File: src/rtl/store_buffer.sv
// Posted-write store buffer between the core data port and data memory; in-order drain over valid/ready.
// Optional macro STORE_FWD_EN enables youngest-match load forwarding from buffered stores.
module store_buffer #(
  parameter int DEPTH = 4,
  parameter int AW    = 32,
  parameter int DW    = 32
) (
  input  logic                     clk,
  input  logic                     reset,
  input  logic                     memwrite,
  input  logic [AW-1:0]            aluout,
  input  logic [DW-1:0]            writedata,
  output logic [DW-1:0]            readdata,
  output logic [AW-1:0]            mem_raddr,
  input  logic [DW-1:0]            mem_rdata,
  output logic                     mem_req_valid,
  input  logic                     mem_req_ready,
  output logic [AW-1:0]            mem_addr,
  output logic [DW-1:0]            mem_wdata,
  output logic [$clog2(DEPTH):0]   count,
  output logic                     full,
  output logic                     empty,
  output logic                     overflow
);
  localparam int PW = $clog2(DEPTH);
  localparam int CW = PW + 1;

  typedef enum logic [1:0] {EMPTY, PARTIAL, FULL} occ_e;

  occ_e            state_q, state_d;
  logic [CW-1:0]   count_d;
  logic [PW-1:0]   wr_ptr, rd_ptr;
  logic [AW-1:0]   ent_addr [DEPTH];
  logic [DW-1:0]   ent_data [DEPTH];
  logic            push, pop;

  assign empty         = (state_q == EMPTY);
  assign full          = (state_q == FULL);
  assign mem_req_valid = ~empty;
  assign pop           = mem_req_valid & mem_req_ready;
  // a pop frees the head slot in the same edge, so a full buffer can still take a store
  assign push          = memwrite & (~full | pop);
  assign mem_addr      = ent_addr[rd_ptr];
  assign mem_wdata     = ent_data[rd_ptr];
  assign mem_raddr     = aluout;

  always_comb begin
    count_d = count;
    state_d = state_q;
    case ({push, pop})
      2'b10:   count_d = count + CW'(1);
      2'b01:   count_d = count - CW'(1);
      default: count_d = count;
    endcase
    if (count_d == '0)              state_d = EMPTY;
    else if (count_d == CW'(DEPTH)) state_d = FULL;
    else                            state_d = PARTIAL;
  end

  always_ff @(posedge clk or negedge reset) begin
    if (!reset) begin
      state_q  <= EMPTY;
      count    <= '0;
      wr_ptr   <= '0;
      rd_ptr   <= '0;
      overflow <= 1'b0;
    end else begin
      state_q <= state_d;
      count   <= count_d;
      if (push) wr_ptr <= wr_ptr + PW'(1);
      if (pop)  rd_ptr <= rd_ptr + PW'(1);
      if (memwrite & full & ~pop) overflow <= 1'b1;
    end
  end

  // entry storage needs no reset; only slots between rd_ptr and wr_ptr are ever read as valid
  always_ff @(posedge clk) begin
    if (push) begin
      ent_addr[wr_ptr] <= aluout;
      ent_data[wr_ptr] <= writedata;
    end
  end

`ifdef STORE_FWD_EN
  logic [PW-1:0] idx;

  // walk oldest to youngest so the youngest word-address match is the one left standing
  always_comb begin
    readdata = mem_rdata;
    idx      = rd_ptr;
    for (int i = 0; i < DEPTH; i++) begin
      idx = rd_ptr + PW'(i);
      if ((CW'(i) < count) && (ent_addr[idx][AW-1:2] == aluout[AW-1:2]))
        readdata = ent_data[idx];
    end
  end
`else
  assign readdata = mem_rdata;
`endif

endmodule

File: config.mk
export PLATFORM = asap7
export DESIGN_NAME = store_buffer
export DESIGN_NICKNAME = d
export VERILOG_FILES = /design/src/rtl/store_buffer.sv
export SDC_FILE = /design/constraint.sdc
export NUM_CORES = 1
export LEC_CHECK = 0
export BUFFER_PORTS_ARGS = -buffer_cell BUFx3_ASAP7_75t_R
export CAP_MARGIN = 40
export CORE_MARGIN = 1.5
export CORE_UTILIZATION = 55
export CORNER = BC
export DETAILED_ROUTE_END_ITERATION = 8
export GPL_TIMING_DRIVEN = 1
export PLACE_DENSITY_LB_ADDON = 0.1
export SLEW_MARGIN = 20
export SYNTH_ARGS = -nofsm -noshare
export SYNTH_HDL_FRONTEND = slang
export SYNTH_SLANG_ARGS = --single-unit
File: constraint.sdc
# times in ps, capacitances in fF
create_clock -name clk -period 246 [get_ports clk]
set_clock_uncertainty 15 [all_clocks]
set_input_delay 49.2 -clock clk [delete_from_list [all_inputs] [get_ports clk]]
set_output_delay 49.2 -clock clk [all_outputs]
set_load 0.5 [all_outputs]
### After elaboration in Yosys (flattened, before gate mapping)

Memory sizes are Yosys's and may differ from the RTL's.
Index checks and enable logic that the tools add are counted.

* register bits after elaboration: 10
* memory bits (writable): 256
* output and inout port bits: 135
* logic and storage cells: 30
* memories: 2

* add/subtract/negate cells: 4
* equality and inequality tests: 4
* muxes and demuxes: 5
* bitwise gates (word level): 8
* reduce and logical (&&, ||, !) cells: 2

Memory list
* ent_addr: words 4, width 32, rd ports 1, clocked after Yosys merged registers in 0, wr ports 1, line 33 `logic [AW-1:0] ent_addr [DEPTH];`
* ent_data: words 4, width 32, rd ports 1, clocked after Yosys merged registers in 0, wr ports 1, line 34 `logic [DW-1:0] ent_data [DEPTH];`

Operator list (number)
* $pmux W3 S2: 1
* $add A2 B1 Y2 const B: 2
* $and A1 B1 Y1: 4
* $eq A2 B2 Y1 const B: 2
* $mux W2: 2
* $add A3 B1 Y3 const B: 1
* $eq A3 B3 Y1 const B: 1
* $logic_not A3 Y1: 1
* $not A1 Y1: 3
* $sub A3 B1 Y3 const B: 1
* $eq A2 B1 Y1 const B: 1
* $logic_not A2 Y1: 1
* $mux W1: 2
* $or A1 B1 Y1: 1

### Depth between registers and ports, before layout

Gate-level depths: netlist (run 1).

* depth after elaboration: 10
* depth in mapped cells: 9

### Worst setup path after synthesis (run 1)

Ideal clock, no wire load.

* path type: register to register
* start point: register state_q[0]
* end point: register state_q[1]
* library setup time: 15.3 ps
* data arrival time: 190.4 ps
* slack: 25.3 ps
* stages on the path, launching flop included: 10
* path buffers: 2
* clock period less this slack: 220.7 ps
* path through: DFFASRHQNx1 > BUFx6f > NAND2x2 > AND3x1 > BUFx2 > FAx1 > INVx1 > OA211x2 > OR3x1 > AOI22x1

* word-level cells in the longest chain between the ends: 10
* elaborated cells between the ends (all ways): 14
* classes of those cells: eq/ne (4); mux (3); bitwise (5); reduce/logical (2)

Ends and longest elaborated chain
* start: declaration: line 30 `occ_e state_q, state_d;`
* start signal: assignment: line 68 `state_q <= state_d;`
* $logic_not A2 Y1 (*): line 37 `assign empty = (state_q == EMPTY);`
* $not A1 Y1 (*): line 39 `assign mem_req_valid = ~empty;`
* net mem_req_valid: line 16 `output logic mem_req_valid,`
* $and A1 B1 Y1 (*): line 40 `assign pop = mem_req_valid & mem_req_ready;`
* $or A1 B1 Y1: line 42 `assign push = memwrite & (~full | pop);`
* $and A1 B1 Y1: line 42
* $eq A2 B1 Y1 or $eq A2 B2 Y1 (tied branches): line 50 `case ({push, pop})`
* $pmux W3 S2 (*): line 50
* $eq A3 B3 Y1: line 56 `else if (count_d == CW'(DEPTH)) state_d = FULL;`
* $mux W2: line 56
* $mux W2 (*): line 55 `if (count_d == '0) state_d = EMPTY;`
* net state_d[1]: line 30

The timed path passes the listed nets; every way through them passes the cells marked *.
A chain may end at the register's enable or synchronous reset.

### Worst setup path after layout (run 1)

* start point: register rd_ptr[0]
* end point: output port mem_wdata[10]

* word-level cells in the longest chain between the ends: 1

Ends and longest elaborated chain
* start: declaration: line 32 `logic [PW-1:0] wr_ptr, rd_ptr;`
* start signal: assignment: line 71 `if (pop) rd_ptr <= rd_ptr + PW'(1);`
* $mem_v2 Z4 W32
* end: declaration: line 19 `output logic [DW-1:0] mem_wdata,`

No other way between the ends.

==> results of run 1 <==
-- state kept, by name, indices dropped and copies added, names as in the netlist --
signal,flops
ent_data,128
count,3
rd_ptr,2
state_q,2
wr_ptr,2
overflow,1
ent_addr,128
-- per-layer routing --
layer	global-route usage (%)	vias up	routed length [microns]
M7	0.0237	-	1
M4	3.43	211	625
M5	2.54	8	164
M3	23.5	1148	2300
M2	28.6	8332	1840
M1	-	5931	-
M6	0.195	2	8
-- cell type report --
cell class | instances | area (sq um)
fillers | 1957 | 117
multi-input cells | 867 | 84.7
flip-flops and latches | 266 | 78.4
repair buffers | 429 | 40.4
inverters | 268 | 11.8
clock buffers | 46 | 6.39
well taps | 136 | 3.97
tie cells | 10 | 0.437
clock inverters | 1 | 0.0729
-- where the power goes --
part	leakage, nW	internal (mW)	total (mW)	switching, mW
logic	89.4	2.93	5.51	2.58
clock network	5.28	0.635	1.21	0.571
registers	40.7	3.11	3.52	0.408
total	135	6.67	10.2	3.56
-- final timing paths --
kind	from	end	slack [ps]	cells past startpoint
min in group asynchronous	reset	count[2]	12	6
worst min register to register	ent_addr[2][28]	ent_addr[2][28]	23	1
worst min-delay path	mem_req_ready	count[2]	2	5
worst max register to register	state_q[0]	ent_data[0][6]	16	6
max in group asynchronous	reset	rd_ptr[0]	186	6
worst max-delay path	rd_ptr[0]	mem_wdata[10]	-59	6
-- worst max-delay path, stage by stage (launching register included) --
cell and delay, ps:
DFFASRHQNx1 42, BUFx6f 21, BUFx4f 24, BUFx6f 19, OA211x2 23, AO21x1 17
BUFx3 13
-- through the flow --
stage	util (%)	power, mW
after floorplan	-	7.52
after global placement	58.3	8.48
after detailed placement	58.3	8.50
after CTS	65.4	10.2
after global routing	65.9	10.6
final	65.9	10.2
-- logic make-up after synthesis --
kind of cell / after synthesis / share of synthesized area, %
DFF: 266 / 40.8
buffers and inverters: 491 / 15.4
other: 1 / 0.0227
adders and majority gates: 1 / 0.106
and+or+nand+nor: 403 / 20.3
xor gates and xnor gates: 3 / 0.250
AOI/OAI and AO/OA: 460 / 23.2
-- placed cells by master, fill, tap and decap left out, types with 2 or more instances in the layout --
cell type / Yosys / routed
BUFx3: 14 / 196
BUFx8: 0 / 28
INVx3: 0 / 2
DFFHQNx1: 256 / 256
BUFx12f: 0 / 20
AND4x1: 193 / 193
XNOR2x2: 3 / 3
OR4x1: 65 / 65
AO21x1: 249 / 249
OA21x2: 67 / 67
DFFASRHQNx1: 10 / 10
AND3x1: 3 / 2
AND2x2: 4 / 3
AO21x2: 70 / 70
INVx2: 3 / 6
NOR2x1: 67 / 67
AOI21x1: 3 / 3
TIEHIx1: 1 / 10
OR3x1: 5 / 4
BUFx2: 190 / 188
OAI21x1: 3 / 3
BUFx4f: 2 / 13
NAND2x1: 65 / 62
BUFx6f: 17 / 25
OA211x2: 65 / 65
BUFx4: 0 / 4
NAND2x2: 1 / 4
INVx1: 265 / 261
-- timing repair --
action / in CTS / in global routing
hold buffers: 163 / 12
gates cloned: 25 / 0
endpoints found under the setup margin: 65 / 66
hold endpoints to repair: 273 / 12
pin swaps: 1 / 2
setup buffers: 3 / 4
resized for setup: 73 / 11
==> impl_metrics.py, run 1 <==
metrics = {
    "synthesis": {
        "ys.warnings.count": 1,
        "netlist_area_sq_um": 192,
        "synth_ff_type": "DFFHQNx1",
        "synthTopCellsByCount": "INVx1, DFFHQNx1, AO21x1",
        "synth.most_common_cell": "INVx1",
        "synth_top_cell_by_area": "DFFHQNx1",
        "synth_top_area_share_pct": 38.8,
        "synth_cell_type_count": 28,
        "synth_seq_cells": 266,
        "ys_seq_area_share_pct": 40.8,
        "netlist_instances": 1625,
        "synthArstFlopShare_pct": 3.76,
        "syn-mean-instance-area_sq_um": 0.118,
        "synth_area_leaders": "DFFHQNx1, AO21x1, AND4x1",
    },
    "critical_path": {
        "path_class": "reg2out",
        "endpoint_kind": "output pin",
        "crit_fanout": 11,
        "crit_required_ps": 182,
        "arrival_ps": 241,
        "worstSetupStartpointType": "flip-flop",
    },
    "placed_design": {
        "routabilityCongestion": 0.539,
        "dpl_cell_area_sq_um": 200,
        "port_buffers": 170,
        "dp.cells": 1769,
        "dp.final_hpwl_mm": 2.66,
        "place_ws_ps": 16.7,
    },
    "power_and_ir_drop": {
        "ir_drop_v": 0.0140,
        "cellPowerDensity_mw_per_mm2": 45200,
        "p_leak_nw": 135,
    },
    "final_layout": {
        "n_antenna_cell": 0,
        "drive_gt1_share_pct": 37.1,
        "stdcell_count": 2023,
        "syn_to_final_growth_pct": 17.5,
        "fin_area_sq_um": 226,
        "nets": 1974,
    },
    "floorplanning": {
        "die_y_microns": 21.7,
        "io_pins": 235,
        "core-area_sq_um": 343,
        "start_util_pct": 56.1,
        "die_x_microns": 21.7,
        "design.die.area_sq_um": 471,
        "fp-row-count": 68,
    },
    "sta": {
        "slew-limit-headroom_pct": 62.8,
        "setup_violations": 64,
        "period_share_pct": 124,
        "slew_viol_final": 0,
        "hold_violations": 0,
        "finalSetupTns_ps": -3558,
        "setup_ws_ps": -58.7,
        "fmaxAchievable_mhz": 3280,
        "period_minus_slack_ps": 305,
        "worstMarginPinSlew_ps": 119,
        "grt_setup_unrepaired": "yes",
        "hold_ws_ps": 2.05,
    },
    "cts": {
        "clockBufferDepth": 3,
        "tritoncts": "done",
        "clkTransAtPathRegs_ps": 13,
        "cts_sinks": 266,
        "clk_latency_ps": 78,
        "clockRootBuffer": "BUFx4",
        "h-tree-depth": 1,
        "cts_buffers": 31,
    },
    "route": {
        "drc": 0,
        "wl_per_cell_microns": 2.44,
        "drtIter0Drc": 343,
        "vias": 15632,
        "ant_nets": 0,
        "wirelength_mm": 4.93,
        "vias_per_cell": 7.73,
        "drt_pass1_iterations": 4,
    },
    "global_route": {
        "gr-total-overflow": 0,
        "grt_pass1_wl_mm": 7.54,
        "grt_pass1_vias": 14265,
        "grt_max_degree": 78,
        "grt.total_usage_pct": 12.0,
    },
    "hold_path": {
        "hold_class": "in2reg",
    },
    "flow_run": {
        "cap_violations": 0,
    },
    "run_status": {
        "violations": "setup timing",
        "status": "finished with violations",
    },
}
(Power assumes the default switching activity.)
==> inputs of run 2 (changes only) <==
Settings changed: CORE_ASPECT_RATIO set to 2.
==> run 2 against run 1 <==
The run still ends with setup timing unresolved. Via count shrank 6.5%. Cell area down 4.4%. First-iteration DRC count up 31%. Sequential share of layout area up 1.6 points. Worst hold slack better by 0.99 ps. Utilization fell by 3.3 points. Critical path type unchanged. Largest power group unchanged.
==> impl_metrics.py, run 2 (synthesized netlist as in run 1, its figures left out) <==
metrics = {
    "sta": {
        "slew_viol_final": 0,
        "period_minus_slack_ps": 295,
        "worstMarginPinSlew_ps": 181,
        "hold_ws_ps": 3.04,
        "grt_setup_unrepaired": "yes",
        "fmaxAchievable_mhz": 3390,
        "period_share_pct": 120,
        "setup_violations": 64,
        "slew-limit-headroom_pct": 43.3,
        "setup_ws_ps": -49.1,
        "hold_violations": 0,
        "finalSetupTns_ps": -2863,
    },
    "route": {
        "m4WireLength_microns": 382,
        "vias_per_cell": 7.57,
        "m3_wirelength_mm": 2.38,
        "wirelength_mm": 4.55,
        "ant_nets": 0,
        "drt_pass1_iterations": 4,
        "wl_m2_mm": 1.66,
        "drtIter0Drc": 450,
        "drc": 0,
        "vias": 14613,
        "wl_per_cell_microns": 2.36,
    },
    "final_layout": {
        "syn_to_final_growth_pct": 12.4,
        "drive_gt1_share_pct": 31.3,
        "fin_area_sq_um": 216,
        "nets": 1829,
        "n_antenna_cell": 0,
        "stdcell_count": 1930,
        "top_regs": "ent_addr: 128 flops, ent_data: 128 flops, count: 3 flops",
        "final_common_cell": "INVx1",
        "final_cell_mix": "INVx1, DFFHQNx1, AO21x1",
    },
    "critical_path": {
        "crit_buf_inv": 4,
        "r2r_end": "ent_addr[1][4]",
        "worstSetupStartpointType": "flip-flop",
        "crit_required_ps": 182,
        "crit_path_max_incr_delay_ps": 44,
        "slowest_stage": "DFFASRHQNx1",
        "ff2ff_setup_slack_ps": 6,
        "crit_fanout": 15,
        "arrival_ps": 231,
        "crit_family": "buffers and inverters",
        "path_class": "reg2out",
        "r2r_cells": 6,
        "crit_chain": "BUFx6f -> BUFx3 -> BUFx6f -> NAND2x1 -> OA211x2 -> AO21x1 -> BUFx3",
        "reg2reg_from": "state_q[0]",
        "endpoint_kind": "output pin",
    },
    "floorplanning": {
        "io_pins": 235,
        "start_util_pct": 55.8,
        "core-area_sq_um": 345,
        "design.die.area_sq_um": 478,
        "die_x_microns": 16.2,
        "fp-row-count": 97,
        "die_y_microns": 29.5,
    },
    "global_route": {
        "grt_max_degree": 128,
        "grt_pass1_wl_mm": 6.90,
        "grt.total_usage_pct": 10.8,
        "grt_pass1_vias": 13189,
        "gr-total-overflow": 0,
    },
    "power_and_ir_drop": {
        "design_power_total_mw": 9.96,
        "cellPowerDensity_mw_per_mm2": 46100,
        "p_leak_nw": 128,
        "ir_drop_v": 0.0121,
    },
    "hold_path": {
        "holdPathEnd": "ent_data[1][8]",
        "hold_path_depth": 4,
        "hold_class": "in2reg",
        "hold_path.startpoint": "writedata[8]",
    },
    "placed_design": {
        "port_buffers": 170,
        "routabilityCongestion": 0.558,
        "dp.final_hpwl_mm": 2.76,
        "dpl_cell_area_sq_um": 202,
        "dp.cells": 1820,
    },
    "flow_run": {
        "cap_violations": 0,
    },
    "cts": {
        "clockRootBuffer": "BUFx8",
        "clk_latency_ps": 64,
        "cts_sinks": 266,
        "clkTransAtPathRegs_ps": 21,
        "tritoncts": "done",
        "cts_buffers": 14,
        "h-tree-depth": 1,
        "clockBufferDepth": 3,
    },
    "run_status": {
        "violations": "setup timing",
        "status": "finished with violations",
    },
}
run 2: how the worst max path moves through the flow:
stage                          to  slack (ps)        from  depth (start not counted)
finish               mem_addr[15]         -49   rd_ptr[0]                          7
global route         mem_addr[13]         -58   rd_ptr[0]                          7
CTS                 mem_wdata[19]         -47   rd_ptr[0]                          6
detailed placement    mem_addr[3]          20   rd_ptr[1]                          5
global placement      mem_addr[2]          22   rd_ptr[1]                          5
floorplan              state_q[1]          25  state_q[0]                          9
run 2: timing repair:
| item | 4_1_cts | 5_1_grt |
|---|---|---|
| gates resized for setup | 13 | 26 |
| setup buffers | 2 | 7 |
| gates cloned | 0 | 7 |
| hold buffers | 69 | 1 |
| hold endpoints to repair | 201 | 4 |
| setup endpoints to repair | 64 | 65 |
run 2: power breakdown:
| group | switching [mW] | total (mW) | internal (mW) |
|---|---|---|---|
| Sequential | 0.406 | 3.51 | 3.10 |
| Clock | 0.592 | 1.25 | 0.660 |
| Combinational | 2.47 | 5.20 | 2.73 |
| Total | 3.47 | 9.96 | 6.49 |
run 2: area by class of cell:
type / count / area (sq um)
clock buffer: 21 / 5.66
clock inverter: 3 / 0.554
fill: 1899 / 129
inverter: 268 / 11.8
multi-input combinational: 867 / 84.4
sequential: 266 / 78.4
tap: 194 / 5.66
tie: 10 / 0.437
timing repair buffer: 301 / 29.3
run 2: worst register-to-register path: stages, from the launching register on:
cell         delay, ps
DFFASRHQNx1         57
BUFx3               23
INVx2                6
OA31x2              31
BUFx24              32
AND4x1              53
AO21x2              13
run 2: routing by layer:
| layer | GRT usage [%] | share of wire (%) | vias up |
|---|---|---|---|
| M7 | 0 | 0 | - |
| M6 | 0.0130 | 0 | 0 |
| M5 | 2.29 | 2.6 | 2 |
| M4 | 1.76 | 8.4 | 153 |
| M3 | 24.2 | 52 | 878 |
| M2 | 23.9 | 37 | 7944 |
| M1 | - | - | 5636 |
run 2: stage by stage:
stage          util (%)  setup slack [ps]
2_1_floorplan         -              25.3
3_3_place_gp       58.4              21.6
3_5_place_dp       58.5              19.7
4_1_cts            61.9             -47.3
5_1_grt            62.7             -57.8
6_report           62.7             -49.1
